===== src/rtl/vt512_pkg.sv =====
`default_nettype none
// ===========================================================================
// vt512_pkg : address map, STATUS layout and FSM encoding for vt512_ctrl
// Revision  : 1.0
// ===========================================================================
package vt512_pkg;

   localparam logic [15:0] c_base       = 16'h414E;

   localparam logic [7:0]  c_rgn_ctrl   = 8'h00;
   localparam logic [7:0]  c_rgn_wgt    = 8'h57;
   localparam logic [7:0]  c_rgn_bias   = 8'h42;
   localparam logic [7:0]  c_rgn_img    = 8'h49;

   // Control registers by word index (byte offset >> 2)
   localparam logic [5:0]  c_ofs_ctrl   = 6'd0;
   localparam logic [5:0]  c_ofs_status = 6'd1;
   localparam logic [5:0]  c_ofs_size   = 6'd2;
   localparam logic [5:0]  c_ofs_cnt    = 6'd3;

   localparam int c_st_done = 2;
   localparam int c_st_ovf  = 3;
   localparam int c_st_serr = 4;

   localparam int c_sel_ctrl = 0;
   localparam int c_sel_wgt  = 1;
   localparam int c_sel_bias = 2;
   localparam int c_sel_img  = 3;
   localparam int c_sel_unm  = 4;
   localparam int c_n_sel    = 5;

   localparam int c_reg_ctrl   = 0;
   localparam int c_reg_status = 1;
   localparam int c_reg_size   = 2;
   localparam int c_reg_cnt    = 3;
   localparam int c_n_reg      = 4;

   typedef enum logic [1:0] {
      ST_IDLE = 2'd0,
      ST_LOAD = 2'd1,
      ST_RUN  = 2'd2,
      ST_DONE = 2'd3
   } state_e;

endpackage
`default_nettype wire


===== src/rtl/vt512_wb_decode.sv =====
`default_nettype none
// ===========================================================================
// vt512_wb_decode : window check plus one-hot region / control-register decode
// Revision        : 1.0
// ===========================================================================
module vt512_wb_decode
   import vt512_pkg::*;
(
   input  logic               cyc_i,
   input  logic               stb_i,
   input  logic [31:0]        adr_i,
   output logic               req_o,
   output logic [c_n_sel-1:0] sel_o,
   output logic [c_n_reg-1:0] creg_o
);

   logic [7:0] w_rgn;
   logic [5:0] w_ofs;
   logic       w_unused;

   assign w_rgn    = adr_i[15:8];
   assign w_ofs    = adr_i[7:2];
   assign w_unused = &{1'b0, adr_i[1:0]};
   assign req_o    = cyc_i & stb_i & (adr_i[31:16] == c_base);

   always_comb begin
      sel_o  = '0;
      creg_o = '0;
      case (w_rgn)
         c_rgn_ctrl: sel_o[c_sel_ctrl] = 1'b1;
         c_rgn_wgt:  sel_o[c_sel_wgt]  = 1'b1;
         c_rgn_bias: sel_o[c_sel_bias] = 1'b1;
         c_rgn_img:  sel_o[c_sel_img]  = 1'b1;
         default:    sel_o[c_sel_unm]  = 1'b1;
      endcase
      // Offsets are only meaningful inside the control region
      if (w_rgn == c_rgn_ctrl) begin
         case (w_ofs)
            c_ofs_ctrl:   creg_o[c_reg_ctrl]   = 1'b1;
            c_ofs_status: creg_o[c_reg_status] = 1'b1;
            c_ofs_size:   creg_o[c_reg_size]   = 1'b1;
            c_ofs_cnt:    creg_o[c_reg_cnt]    = 1'b1;
            default:      ;
         endcase
      end
   end

endmodule
`default_nettype wire


===== src/rtl/vt512_ctrl.sv =====
`default_nettype none
// ===========================================================================
// vt512_ctrl : Wishbone CSRs, weight/bias write ports, image stream, load/run/done FSM
// Revision   : 1.0
// ===========================================================================
module vt512_ctrl
   import vt512_pkg::*;
#(
   parameter int DATA_WIDTH     = 32,
   parameter int MAX_IMAGE_SIZE = 512,
   parameter int CNT_W          = $clog2(MAX_IMAGE_SIZE*MAX_IMAGE_SIZE) + 1
) (
   input  logic                  wb_clk_i,
   input  logic                  wb_rst_i,
   input  logic                  wbs_stb_i,
   input  logic                  wbs_cyc_i,
   input  logic                  wbs_we_i,
   input  logic [3:0]            wbs_sel_i,
   input  logic [31:0]           wbs_adr_i,
   input  logic [31:0]           wbs_dat_i,
   output logic                  wbs_ack_o,
   output logic [31:0]           wbs_dat_o,
   output logic                  wgt_we,
   output logic [5:0]            wgt_addr,
   output logic [DATA_WIDTH-1:0] wgt_data,
   output logic                  bias_we,
   output logic [5:0]            bias_addr,
   output logic [DATA_WIDTH-1:0] bias_data,
   output logic                  img_valid,
   input  logic                  img_ready,
   output logic [DATA_WIDTH-1:0] img_data,
   output logic                  img_last,
   output logic                  core_start,
   input  logic                  core_done,
   output logic [2:0]            irq
);

   localparam int              c_max_words = MAX_IMAGE_SIZE * MAX_IMAGE_SIZE;
   localparam logic [CNT_W-1:0] c_max_cnt  = CNT_W'(c_max_words);

   logic               w_req;
   logic [c_n_sel-1:0] w_sel;
   logic [c_n_reg-1:0] w_creg;
   logic               w_img_hs, w_accept, w_wr, w_ctrl_wr, w_clear, w_start, w_img_wr, w_last;
   logic               w_unused;
   logic [31:0]        rdata_d;

   state_e                state_q;
   logic                  ack_q, irq_en_q, done_q, overflow_q, size_err_q;
   logic                  irq_done_q, irq_ovf_q, core_start_q;
   logic [31:0]           dat_q;
   logic [CNT_W-1:0]      img_size_q, img_cnt_q;
   logic                  wgt_we_q, bias_we_q, img_valid_q;
   logic [5:0]            wgt_addr_q, bias_addr_q;
   logic [DATA_WIDTH-1:0] wgt_data_q, bias_data_q, img_data_q;

   vt512_wb_decode u_decode (
      .cyc_i  (wbs_cyc_i),
      .stb_i  (wbs_stb_i),
      .adr_i  (wbs_adr_i),
      .req_o  (w_req),
      .sel_o  (w_sel),
      .creg_o (w_creg)
   );

   assign w_unused = &{1'b0, wbs_sel_i};

   // A pending image word blocks further image requests; other accesses still get
   // through so a clear can abort the stalled transfer.
   assign w_img_hs  = img_valid_q & img_ready;
   assign w_accept  = w_req & ~ack_q & ~w_img_hs & ~(img_valid_q & w_sel[c_sel_img]);
   assign w_wr      = w_accept & wbs_we_i;
   assign w_ctrl_wr = w_wr & w_creg[c_reg_ctrl];
   assign w_clear   = w_ctrl_wr & wbs_dat_i[1];
   assign w_start   = w_ctrl_wr & wbs_dat_i[0] & ~wbs_dat_i[1];
   assign w_img_wr  = w_wr & w_sel[c_sel_img];
   assign w_last    = (img_cnt_q == img_size_q - CNT_W'(1));

   always_comb begin
      rdata_d = '0;
      if (w_creg[c_reg_ctrl])   rdata_d = {29'b0, irq_en_q, 2'b0};
      if (w_creg[c_reg_status]) rdata_d = {27'b0, size_err_q, overflow_q, done_q, state_q};
      if (w_creg[c_reg_size])   rdata_d = {{(32-CNT_W){1'b0}}, img_size_q};
      if (w_creg[c_reg_cnt])    rdata_d = {{(32-CNT_W){1'b0}}, img_cnt_q};
   end

   always_ff @(posedge wb_clk_i) begin
      if (wb_rst_i) begin
         state_q      <= ST_IDLE;
         ack_q        <= 1'b0;
         dat_q        <= '0;
         irq_en_q     <= 1'b0;
         done_q       <= 1'b0;
         overflow_q   <= 1'b0;
         size_err_q   <= 1'b0;
         irq_done_q   <= 1'b0;
         irq_ovf_q    <= 1'b0;
         core_start_q <= 1'b0;
         img_size_q   <= '0;
         img_cnt_q    <= '0;
         wgt_we_q     <= 1'b0;
         wgt_addr_q   <= '0;
         wgt_data_q   <= '0;
         bias_we_q    <= 1'b0;
         bias_addr_q  <= '0;
         bias_data_q  <= '0;
         img_valid_q  <= 1'b0;
         img_data_q   <= '0;
      end else begin
         ack_q        <= 1'b0;
         dat_q        <= '0;
         wgt_we_q     <= 1'b0;
         bias_we_q    <= 1'b0;
         irq_ovf_q    <= 1'b0;
         core_start_q <= 1'b0;

         // An image write in LOAD is acked later, after its stream handshake
         if (w_accept) begin
            ack_q <= ~(w_img_wr & (state_q == ST_LOAD));
            if (!wbs_we_i) dat_q <= rdata_d;
         end

         if (w_wr && w_sel[c_sel_wgt]) begin
            wgt_we_q   <= 1'b1;
            wgt_addr_q <= wbs_adr_i[7:2];
            wgt_data_q <= wbs_dat_i[DATA_WIDTH-1:0];
         end
         if (w_wr && w_sel[c_sel_bias]) begin
            bias_we_q   <= 1'b1;
            bias_addr_q <= wbs_adr_i[7:2];
            bias_data_q <= wbs_dat_i[DATA_WIDTH-1:0];
         end

         if (w_img_wr) begin
            if (state_q == ST_LOAD) begin
               img_valid_q <= 1'b1;
               img_data_q  <= wbs_dat_i[DATA_WIDTH-1:0];
            end else begin
               overflow_q <= 1'b1;
               irq_ovf_q  <= irq_en_q;
            end
         end

         if (w_img_hs) begin
            img_valid_q <= 1'b0;
            img_cnt_q   <= img_cnt_q + CNT_W'(1);
            if (w_req && w_sel[c_sel_img] && wbs_we_i && !ack_q) ack_q <= 1'b1;
            if (w_last) begin
               state_q      <= ST_RUN;
               core_start_q <= 1'b1;
            end
         end

         if (w_wr && w_creg[c_reg_size]) begin
            if (wbs_dat_i > 32'(c_max_words)) img_size_q <= c_max_cnt;
            else                              img_size_q <= wbs_dat_i[CNT_W-1:0];
         end

         if (w_ctrl_wr) irq_en_q <= wbs_dat_i[2];
         if (w_start)   irq_done_q <= 1'b0;

         if (state_q == ST_RUN && core_done) begin
            state_q    <= ST_DONE;
            done_q     <= 1'b1;
            irq_done_q <= irq_en_q;
         end

         if (w_start && (state_q == ST_IDLE || state_q == ST_DONE)) begin
            done_q <= 1'b0;
            if (img_size_q == '0) begin
               size_err_q <= 1'b1;
               state_q    <= ST_IDLE;
            end else begin
               img_cnt_q <= '0;
               state_q   <= ST_LOAD;
            end
         end

         if (w_clear) begin
            state_q      <= ST_IDLE;
            img_cnt_q    <= '0;
            done_q       <= 1'b0;
            overflow_q   <= 1'b0;
            size_err_q   <= 1'b0;
            irq_done_q   <= 1'b0;
            irq_ovf_q    <= 1'b0;
            core_start_q <= 1'b0;
            img_valid_q  <= 1'b0;
         end
      end
   end

   assign wbs_ack_o  = ack_q;
   assign wbs_dat_o  = dat_q;
   assign wgt_we     = wgt_we_q;
   assign wgt_addr   = wgt_addr_q;
   assign wgt_data   = wgt_data_q;
   assign bias_we    = bias_we_q;
   assign bias_addr  = bias_addr_q;
   assign bias_data  = bias_data_q;
   assign img_valid  = img_valid_q;
   assign img_data   = img_data_q;
   assign img_last   = img_valid_q & w_last;
   assign core_start = core_start_q;
   assign irq        = {1'b0, irq_ovf_q, irq_done_q};

endmodule
`default_nettype wire


===== config.mk =====
export PLATFORM = ihp-sg13g2
export DESIGN_NAME = vt512_ctrl
export DESIGN_NICKNAME = d
export VERILOG_FILES = /design/src/rtl/vt512_pkg.sv /design/src/rtl/vt512_wb_decode.sv /design/src/rtl/vt512_ctrl.sv
export SDC_FILE = /design/constraint.sdc
export NUM_CORES = 1
export LEC_CHECK = 0
export ABC_AREA = 1
export BUFFER_PORTS_ARGS = -buffer_cell sg13g2_buf_2
export CAP_MARGIN = 20
export CORE_ASPECT_RATIO = 1.2
export CORE_MARGIN = 22
export CORE_UTILIZATION = 54
export CTS_CLUSTER_DIAMETER = 80
export DETAILED_ROUTE_END_ITERATION = 8
export HOLD_SLACK_MARGIN = 0.06
export PLACE_DENSITY = 0.82
export REMOVE_ABC_BUFFERS = 1
export SLEW_MARGIN = 25
export SYNTH_ARGS = -nofsm -noshare
export SYNTH_HDL_FRONTEND = slang
export SYNTH_SLANG_ARGS = --single-unit

===== constraint.sdc =====
create_clock -name wb_clk_i -period 2.25 [get_ports wb_clk_i]
set_input_delay 0.45 -clock wb_clk_i [delete_from_list [all_inputs] [get_ports wb_clk_i]]
set_output_delay 0.45 -clock wb_clk_i [all_outputs]
set_load 0.01 [all_outputs]

==> run summary, run 1 <==
Wire length of the first global-routing pass: 53410 um
Global route total overflow: 0
Top area cells in the synthesized netlist: sg13g2_dfrbpq_1 58%, sg13g2_a21oi_1 8.8%, sg13g2_o21ai_1 7.9%, sg13g2_nor2_1 4.0%, sg13g2_inv_1 3.7%
Worst path cell trace: inv_2, nand4_1, nor3_2, nand3_1, nor2b_2, nand2b_1, buf_1, xnor2_1, xnor2_1, nor3_2, and3_1, buf_2
Horizontal extent of the die: 196.5 um
TritonCTS clock tree: built
Time the worst path needs with I/O delays and setup: 2.473 ns
Distinct cells, synth: 31
Part of the total power dissipated in sequential elements: 56.3%
Worst path bufs/invs: 3
Total power per unit cell area: 375.7 nW/um2
Via count of the routed design: 7759
Mean routed wirelength per cell: 25.08 um
Largest driver fanout on the critical path: 5
Well tap count: 0
Share of the yosys chip area belonging to registers: 57.84%
Most used standard cells in the synthesized netlist: 178 x sg13g2_dfrbpq_1, 146 x sg13g2_a21oi_1, 132 x sg13g2_o21ai_1
Startpoint of the most critical hold path: wb_rst_i
Cts hold-fix bufs: 0
Register clock-pin slew on the reported worst setup and hold paths: 0.03 ns
Number of antenna violations at the first check in global routing: 0
Fraction of layout cells with a size suffix above 1: 21.25%
Worst supply voltage drop on vdd: 6.187 mV
Number of hold violations in the final report: 0
Detailed Route WL: 35630 um
Antenna Cells: 0
Number of max-fanout violations in the final report: 1
Deepest clock path buffer count: 3
Area taken by flip-flops and latches: 8724 um2
Count of state elements after synthesis: 178
Number of cells on the critical path: 12
Syn Std Cell Area: 15080 um2
Worst setup slack after layout: -0.2229 ns
Transition at the pin with the smallest max-transition slack: 0.3791 ns
Worst hold path cell count: 2
Routed Metal4 length: 2381 um
Leading register cell type out of synthesis: sg13g2_dfrbpq_1
Clock share of power: 41.5%
Required arrival time at the worst endpoint: 1.80 ns
Global-route usage over all layers: 10.59%
Library cell with the highest instance count after synthesis: sg13g2_dfrbpq_1
Crit path arrival time: 2.02 ns
Max-slew violations: 0
Number of vias per cell after detailed routing: 5.460
Synthesis Warnings: 1
Post-Place Worst Slack: 0.08519 ns
Final cycle utilization of the critical path: 109.9%
Violated checks: max-fanout violations, negative setup slack
Metal2 Wirelength: 19710 um
Family with the most delay on the worst path: simple AND/OR/NAND/NOR gates
Max-slew headroom at the worst pin: 84.88%
Final HPWL DP: 28220 um
Final setup violation count: 1
Category of the worst setup path launch point: flop
I/O pins: 224
Final net count: 1484
Clk Tree Root Cell: sg13g2_buf_8
Fin util: 73.38%
Switching power total: 0.001153 W
Critical path type: reg -> out
Total Die Area: 44620 um2
Post-synthesis to final-layout area growth: 34.38%
Crit. End Element: output pin
Starting density of the core: 54.61%
Area of the multi-input gates: 5255 um2
Synthesized instance count: 929
Peak clock frequency supported by timing: 404.4 MHz
Final instance area: 20260 um2
Number of CTS-inserted buffers: 49
Switching Share: 15.14%
Number of fillers in the final layout: 1272
Iteration-0 DRC Markers: 440
Maximum Capacitance Violations: 0
Number of iterations in the first detailed-routing pass: 5
Port-buffer cells: 203
Logic pwr share: 2.2%
Worst reg2reg startpoint: img_size_q[2]$_SDFFE_PP0P_
Area post-placement: 18560 um2
Fin Clk Skew: 0.009082 ns
Clock insertion delay at the later pin of the skew report: 0.37 ns
Area of the core: 27610 um2
H-tree level count: 5
Critical path origin: img_size_q[2]$_SDFFE_PP0P_
Metal3 WL post-DR: 13510 um
Cells on worst reg2reg path: 12
RSZ-0062 raised after global routing: true
Placement row count: 48
Post-route ant nets: 0
Post-route worst hold slack: 0.2328 ns
Cell internal power dissipation: 0.006458 W
Pin count of the biggest net entering global routing: 17
Number of global-route vias before repair: 7499
Slowest CP cell: sg13g2_dfrbpq_1
Remaining DRCs: 0
Mean instance size in the synthesized netlist: 16.23 um2
Area share of the leading cell type in the synthesized netlist: 57.84%
Run status: finished, violations left
Die boundary height: 227.0 um
Classification of the worst-slack hold path: in -> reg
Library cell with the largest summed area after synthesis: sg13g2_dfrbpq_1
Placer congestion estimate: 0.5676
Critical path's largest stage delay: 0.20 ns
CTS sink count: 178
Leakage power total: 581.8 nW
==> power by group through the flow <==
stage | sequential [W] | clock [W] | combinational, W
after floorplan | 0.00432 | 0 | 0.0000841
after global placement | 0.00432 | 0 | 0.000156
after detailed placement | 0.00432 | 0 | 0.000159
after CTS | 0.00428 | 0.00318 | 0.000160
after global routing | 0.00428 | 0.00331 | 0.000191
final | 0.00428 | 0.00316 | 0.000169
==> area by class of cell <==
type,count,area share [%]
Clock inverter,14,0.3761
Inverter,104,2.839
Tie cell,192,6.878
Clock buffer,49,7.424
Sequential cell,178,43.06
Multi-Input combinational cell,576,25.94
Timing Repair Buffer,308,13.49
==> kinds of logic (layout without fill, tap and decap cells) <==
kind of cell	count (synthesis)	in the layout	share of synthesized area (%)
other	2	192	0.09629
buffers and inverters	173	475	7.282
xor gates and xnor gates	21	21	2.022
AOI/OAI and AO/OA	298	298	18.22
DFF	178	178	57.84
and+or+nand+nor	257	257	14.54
==> worst paths after layout <==
kind	endpoint	slack, ns
max	img_last	-0.22
min	bias_we$_SDFF_PP0_	0.23
max reg2reg	img_cnt_q[12]$_SDFF_PP0_	0.22
min reg2reg	done_q$_SDFFE_PP0P_	0.29
==> placed cells by master (no fill, tap or decap), types with 3 or more instances in the layout <==
cell type	instances
sg13g2_nand2_1	65
sg13g2_nand2_2	6
sg13g2_nand2b_1	4
sg13g2_nand4_1	8
sg13g2_nor3_2	6
sg13g2_nor2b_1	3
sg13g2_tielo	14
sg13g2_nor2_1	82
sg13g2_and3_1	3
sg13g2_nor4_1	16
sg13g2_and2_1	5
sg13g2_tiehi	178
sg13g2_a21oi_1	146
sg13g2_inv_1	115
sg13g2_a22oi_1	18
sg13g2_o21ai_1	132
sg13g2_buf_1	82
sg13g2_buf_2	220
sg13g2_buf_16	16
sg13g2_buf_8	39
sg13g2_dfrbpq_1	176
sg13g2_nand3_1	22
sg13g2_xnor2_1	19
sg13g2_nor2_2	9
sg13g2_nor3_1	25
==> routing by layer <==
metal | vias up | global-route usage [%] | part of all wire, %
Metal5 | - | 0 | 0.093
Metal4 | 5 | 0.7727 | 6.7
Metal3 | 266 | 14.25 | 38
Metal2 | 3448 | 29.24 | 55
Metal1 | 4040 | - | -
==> registers in the layout, indices dropped and copies added, names as in the netlist, 2 cells and up <==
register / count
bias_addr: 6
bias_data: 32
img_cnt_q: 19
img_data: 32
img_size_q: 19
state_q: 2
wbs_dat_o: 19
wgt_addr: 6
wgt_data: 32
==> timing repair <==
action                                  CTS  global route
setup buffers                             9             6
pin swaps                                 8             9
resized for setup                         6             3
endpoints found under the setup margin    1             1
gates cloned                              0             0
==> through the flow <==
stage | instances | power [W] | TNS, ns
global route | 1421 | 0.007784 | -0.3782
CTS | 1417 | 0.007622 | -0.2239
detailed placement | 1345 | 0.004481 | 0
global placement | 1345 | 0.004478 | 0
finish | 1421 | 0.007611 | -0.2229
floorplan | 1050 | 0.004406 | -11.23
No activity file was read; power rests on OpenSTA's default activity.
==> inputs of run 2 (changes only) <==
--- a/config.mk
+++ b/config.mk
@@ -14,4 +14,5 @@
 export CTS_CLUSTER_DIAMETER = 80
 export DETAILED_ROUTE_END_ITERATION = 8
+export GPL_TIMING_DRIVEN = 0
 export HOLD_SLACK_MARGIN = 0.06
 export PLACE_DENSITY = 0.82
==> constraint.sdc (replaced) <==
create_clock -name wb_clk_i -period 2.25 [get_ports wb_clk_i]
set_input_delay 0.225 -clock wb_clk_i [delete_from_list [all_inputs] [get_ports wb_clk_i]]
set_output_delay 0.225 -clock wb_clk_i [all_outputs]
set_load 0.01 [all_outputs]
==> run summary, run 2 (synthesis gave the netlist of run 1 again) <==
Time the worst path needs with I/O delays and setup: 2.240 ns (-0.2334 ns)
Well tap count: 0 (unchanged)
Area of the core: 27610 um2 (unchanged)
Largest driver fanout on the critical path: 4 (-1)
Deepest clock path buffer count: 3 (unchanged)
Antenna Cells: 0 (unchanged)
Leakage power total: 574.9 nW (-1.2%)
Final setup violation count: 0 (-1)
End point of the critical path: img_last
Global route total overflow: 0 (unchanged)
Pin count of the biggest net entering global routing: 17 (unchanged)
Required arrival time at the worst endpoint: 2.03 ns (+0.23 ns)
Fraction of layout cells with a size suffix above 1: 20.33% (-0.92 points)
Peak clock frequency supported by timing: 446.5 MHz (+10%)
Total Die Area: 44620 um2 (unchanged)
Crit. End Element: output pin
Number of vias per cell after detailed routing: 5.631 (+3.1%)
Clk Tree Root Cell: sg13g2_buf_8
Number of iterations in the first detailed-routing pass: 5 (unchanged)
Register clock-pin slew on the reported worst setup and hold paths: 0.03 ns (about the same)
Port-buffer cells: 203 (unchanged)
Total power per unit cell area: 374.2 nW/um2 (-0.40%)
Commonest cells after routing, fill and taps aside: 207 x sg13g2_buf_2, 178 x sg13g2_tiehi, 172 x sg13g2_dfrbpq_1, 146 x sg13g2_a21oi_1, 132 x sg13g2_o21ai_1
Category of the worst setup path launch point: flop
H-tree level count: 5 (unchanged)
Final cycle utilization of the critical path: 99.53% (-10 points)
Violated checks: max-fanout violations
Crit path arrival time: 2.01 ns (about the same)
Worst reg2reg startpoint: img_valid$_SDFFE_PP0P_
Placer congestion estimate: 0.5714 (+0.67%)
Number of CTS-inserted buffers: 49 (unchanged)
Critical path type: reg -> out
Remaining DRCs: 0 (unchanged)
Starting density of the core: 54.61% (unchanged)
Worst-case register-to-register setup slack: 0.10 ns (-0.12 ns)
Mean routed wirelength per cell: 26.62 um (+6.2%)
Max-slew violations: 0 (unchanged)
Final HPWL DP: 29800 um (+5.6%)
Number of cells on the critical path: 11 (-1)
Critical path origin: img_size_q[0]$_SDFFE_PP0P_
Iteration-0 DRC Markers: 541 (+23%)
Post-route ant nets: 0 (unchanged)
TritonCTS clock tree: built
Worst path bufs/invs: 2 (-1)
Classification of the worst-slack hold path: in -> reg
I/O pins: 224 (unchanged)
RSZ-0062 raised after global routing: true
Die boundary height: 227.0 um (unchanged)
Run status: finished, violations left
Number of fillers in the final layout: 1267 (-0.39%)
Worst supply voltage drop on vdd: 5.222 mV (-16%)
Number of antenna violations at the first check in global routing: 0 (unchanged)
Number of hold violations in the final report: 0 (unchanged)
Final net count: 1499 (+1.0%)
Fin Clk Skew: 0.007846 ns (-0.001236 ns)
Horizontal extent of the die: 196.5 um (unchanged)
Via count of the routed design: 8086 (+4.2%)
Number of global-route vias before repair: 7942 (+5.9%)
Post-synthesis to final-layout area growth: 35.36%
Slowest CP cell: sg13g2_nand4_1
Number of max-fanout violations in the final report: 1 (unchanged)
Placement row count: 48 (unchanged)
Startpoint of the most critical hold path: wbs_dat_i[26]
Worst reg2reg endpoint: img_cnt_q[18]$_SDFF_PP0_
Clock insertion delay at the later pin of the skew report: 0.38 ns (about the same)
Critical path's largest stage delay: 0.20 ns (about the same)
Most common cell after layout, fill and taps aside: sg13g2_buf_2
Max-slew headroom at the worst pin: 87.07% (+2.2 points)
Maximum Capacitance Violations: 0 (unchanged)
Detailed Route WL: 38230 um (+7.3%)
Total negative slack for setup checks: 0 ns (+0.2229 ns)
Cells on worst reg2reg path: 16 (+4)
Worst path cell trace: nor2_2, nand4_1, nor3_2, nand4_1, nor3_2, buf_1, xnor2_1, xnor2_1, nor2_1, and3_1, buf_2
Global-route usage over all layers: 11.29% (+0.70 points)
Wire length of the first global-routing pass: 56830 um (+6.4%)
Transition at the pin with the smallest max-transition slack: 0.3241 ns (-0.05494 ns)
Family with the most delay on the worst path: simple AND/OR/NAND/NOR gates
CTS sink count: 178 (unchanged)
Post-route worst hold slack: 0.07878 ns (-0.1540 ns)
## run 2: cell count changes in the layout (fill, tap and decap cells not counted), sizes merged
cell / previous run / this run
dlygate4sd3: 0 / 15
## run 2: worst min-delay path by stage
stage	to	slack, ns	depth (start not counted)
finish	wgt_data[26]$_SDFFE_PP0P_	0.08	3
floorplan	size_err_q$_SDFFE_PP0P_	0.26	2
detailed placement	done_q$_SDFFE_PP0P_	0.29	2
CTS	img_data[31]$_SDFFE_PP0P_	0.06	3
global placement	done_q$_SDFFE_PP0P_	0.28	2
global route	wgt_data[26]$_SDFFE_PP0P_	0.06	3
## run 2: layer usage
metal,track usage [%],vias to the layer above,wire [um]
Metal1,-,4076,-
Metal2,30.49,3692,20630
Metal3,15.33,316,14820
Metal4,1.325,2,2779
Metal5,0,-,0
## run 2: through the flow
stage / setup WS, ns / cell area [um2] / util (%) / instances / total power (W)
finish: 0.01048 / 20410 / 73.92 / 1436 / 0.007636
CTS: 0.004864 / 20240 / 73.32 / 1419 / 0.007633
global placement: -1.699 / 17770 / 64.37 / 1253 / 0.004475
floorplan: -0.2926 / 15930 / - / 1050 / 0.004406
detailed placement: -0.1795 / 18360 / 66.50 / 1334 / 0.004485
global route: -0.1519 / 20410 / 73.92 / 1436 / 0.007804
## run 2: worst register-to-register path, stage delays in order, from the launching register on
cell and delay (ns):
sg13g2_dfrbpq_2 0.22, sg13g2_nand2_2 0.11, sg13g2_nor3_2 0.16, sg13g2_nand3_1 0.16, sg13g2_nor2_2 0.14, sg13g2_nand2_2 0.07, sg13g2_nor2_2 0.10, sg13g2_nand3_1 0.17
sg13g2_nor2_2 0.13, sg13g2_nand2_2 0.09, sg13g2_nor2_2 0.10, sg13g2_nand2_2 0.08, sg13g2_nor2_2 0.11, sg13g2_nand2_2 0.10, sg13g2_nor3_2 0.11, sg13g2_nor2_1 0.07
sg13g2_nor3_2 0.09
## run 2: cell type report
cell class,count,area (um2),share of cell area (%)
multi-input cells,576,5258,25.77
clock inverters,14,76.20,0.3734
repair buffers,323,2863,14.03
tie cells,192,1393,6.828
flip-flops and latches,178,8731,42.78
inverters,104,580.6,2.845
clock buffers,49,1504,7.371
## run 2: where the power goes
| group | internal (W) | switching, W |
|---|---|---|
| clock network | 0.00213 | 0.00103 |
| logic | 0.0000599 | 0.000131 |
| registers | 0.00428 | 0.0000000000504 |
| total | 0.00647 | 0.00116 |
## run 2: what timing repair did
item / 4_1_cts / 5_1_grt
gates resized for setup: 1 / 18
gates cloned: 0 / 0
endpoints found under the hold margin: 30 / 0
endpoints found under the setup margin: 9 / 26
hold buffers: 15 / 0
pin swaps: 8 / 18
setup buffers: 8 / 18
==> inputs of run 3 (changes only) <==
Settings changed: SETUP_SLACK_MARGIN set to 0.05, SYNTH_HIERARCHICAL set to 1.
==> run summary, run 3 <==
Max-slew violations: 0 (unchanged)
Peak clock frequency supported by timing: 391.8 MHz (-12%)
Global-route usage over all layers: 10.98% (-0.31 points)
Leakage power total: 570.0 nW (-0.84%)
Cell count after placement: 1394 (+4.5%)
Post-layout total power: 0.007640 W (about the same)
Worst setup slack after layout: -0.3020 ns (-0.3125 ns)
Final net count: 1602 (+6.9%)
Number of iterations in the first detailed-routing pass: 4 (-1)
Most common cell after layout, fill and taps aside: sg13g2_buf_2
Register clock-pin slew on the reported worst setup and hold paths: 0.03 ns (about the same)
Post-route ant nets: 0 (unchanged)
Via count of the routed design: 8458 (+4.6%)
RSZ-0062 raised after global routing: true
Syn Std Cell Area: 15440 um2 (+2.4%)
Violated checks: max-fanout violations, negative setup slack
Antenna Cells: 0 (unchanged)
Post-route worst hold slack: 0.08093 ns (+0.002147 ns)
Number of CTS-inserted buffers: 49 (unchanged)
Global route total overflow: 0 (unchanged)
Crit path arrival time: 2.33 ns (+0.32 ns)
Iteration-0 DRC Markers: 580 (+7.2%)
Number of hold violations in the final report: 0 (unchanged)
Placement row count: 48 (unchanged)
Family with the most delay on the worst path: simple AND/OR/NAND/NOR gates
Number of vias per cell after detailed routing: 5.496 (-2.4%)
Synthesis Warnings: 4 (+3)
Clock insertion delay at the later pin of the skew report: 0.37 ns (about the same)
Horizontal extent of the die: 198.4 um (+0.93%)
Post-synthesis to final-layout area growth: 37.23%
Total negative slack for setup checks: -0.3020 ns (-0.3020 ns)
Total power per unit cell area: 360.6 nW/um2 (-3.6%)
Commonest cells after routing, fill and taps aside: 209 x sg13g2_buf_2, 178 x sg13g2_tiehi, 176 x sg13g2_inv_1, 172 x sg13g2_dfrbpq_1, 144 x sg13g2_a21oi_1
Starting density of the core: 55.23% (+0.62 points)
Synthesized instance count: 992 (+6.8%)
Fin Clk Skew: 0.005248 ns (-0.002598 ns)
Max-slew headroom at the worst pin: 84.55% (-2.5 points)
Classification of the worst-slack hold path: in -> reg
Worst supply voltage drop on vdd: 9.118 mV (+75%)
Remaining DRCs: 0 (unchanged)
Fraction of layout cells with a size suffix above 1: 21.51% (+1.2 points)
Required arrival time at the worst endpoint: 2.03 ns (about the same)
Mean instance size in the synthesized netlist: 15.57 um2 (-4.1%)
Mean routed wirelength per cell: 25.07 um (-5.8%)
Crit. End Element: output pin
Final HPWL DP: 29020 um (-2.6%)
TritonCTS clock tree: built
Final standard cell count with taps included and fillers excluded: 1539 (+7.2%)
Time the worst path needs with I/O delays and setup: 2.552 ns (+0.3125 ns)
Number of global-route vias before repair: 8029 (+1.1%)
H-tree level count: 5 (unchanged)
Deepest clock path buffer count: 3 (unchanged)
Area of the core: 27960 um2 (+1.3%)
Post-Place Worst Slack: -0.4868 ns (-0.3073 ns)
CTS sink count: 178 (unchanged)
Final setup violation count: 1 (+1)
Number of antenna violations at the first check in global routing: 0 (unchanged)
Die boundary height: 229.2 um (+0.97%)
Run status: finished, violations left
Critical path type: reg -> out
Critical path's largest stage delay: 0.19 ns (about the same)
Port-buffer cells: 203 (unchanged)
Category of the worst setup path launch point: flop
Detailed Route WL: 38580 um (+0.91%)
Clk Tree Root Cell: sg13g2_buf_8
Worst path bufs/invs: 2 (unchanged)
Number of max-fanout violations in the final report: 1 (unchanged)
Pin count of the biggest net entering global routing: 17 (unchanged)
Worst path cell trace: nor2_2, nand4_1, nor3_2, nand4_1, nor3_2, nand4_1, nor2_2, buf_1, nand2_1, nand2_1, a21oi_1, nand2b_1, nor2_2, and3_1, buf_2
Largest driver fanout on the critical path: 3 (-1)
I/O pins: 224 (unchanged)
Maximum Capacitance Violations: 0 (unchanged)
Total Die Area: 45470 um2 (+1.9%)
Well tap count: 0 (unchanged)
Transition at the pin with the smallest max-transition slack: 0.3875 ns (+0.06331 ns)
Slowest CP cell: sg13g2_dfrbpq_2
Final cycle utilization of the critical path: 113.4% (+14 points)
Placer congestion estimate: 0.5641 (-1.3%)
Wire length of the first global-routing pass: 56300 um (-0.94%)
## run 3: routing by layer
| metal | vias up | GRT usage (%) | routed length, um |
|---|---|---|---|
| Metal1 | 4249 | - | - |
| Metal2 | 3843 | 30.15 | 20940 |
| Metal3 | 364 | 14.66 | 14630 |
| Metal4 | 2 | 1.096 | 2994 |
| Metal5 | - | 0 | 19 |
## run 3: path summary, 6_finish.rpt
| check | slack (ns) | from | cells after the start | endpoint |
|---|---|---|---|---|
| worst max-delay path | -0.30 | img_size_q[0]$_SDFFE_PP0P_ | 15 | img_last |
| worst max register to register | 0.01 | img_size_q[0]$_SDFFE_PP0P_ | 17 | state_q[1]$_SDFFE_PP0P_ |
| worst min register to register | 0.29 | img_data[10]$_SDFFE_PP0P_ | 2 | img_data[10]$_SDFFE_PP0P_ |
| worst min-delay path | 0.08 | wbs_dat_i[6] | 3 | img_size_q[6]$_SDFFE_PP0P_ |
## run 3: through the flow
stage | utilization, % | area [um2]
6_report | 75.79 | 21190
4_1_cts | 74.23 | 20750
3_5_place_dp | 66.90 | 18700
3_3_place_gp | 64.85 | 18130
5_1_grt | 75.79 | 21190
2_1_floorplan | - | 16290
## run 3: cell type report
class / instances / area (um2)
flip-flops and latches: 178 / 8731
fillers: 1184 / 6768
multi-input cells: 577 / 5394
repair buffers: 364 / 3186
clock buffers: 49 / 1504
tie cells: 192 / 1393
inverters: 165 / 903.6
clock inverters: 14 / 76.20
## run 3: report_power, final
group / switching, W / internal [W] / total (W)
Combinational: 0.000142 / 0.0000682 / 0.000210
Sequential: 0.0000000000272 / 0.00428 / 0.00428
Clock: 0.00102 / 0.00213 / 0.00314
## run 3: timing repair
item,CTS,global route
pin swaps,16,24
setup buffers,31,42
endpoints found under the setup margin,28,28
gates resized for setup,15,28
hold endpoints to repair,16,0
hold buffers,12,0
## run 3: worst register-to-register path: cells and delay by family (launching register included)
kind                   cells  stage delay, ns
AOI/OAI and AO/OA          2            0.16
buffers and inverters      3            0.31
DFF                        1            0.19
and+or+nand+nor           12            1.45
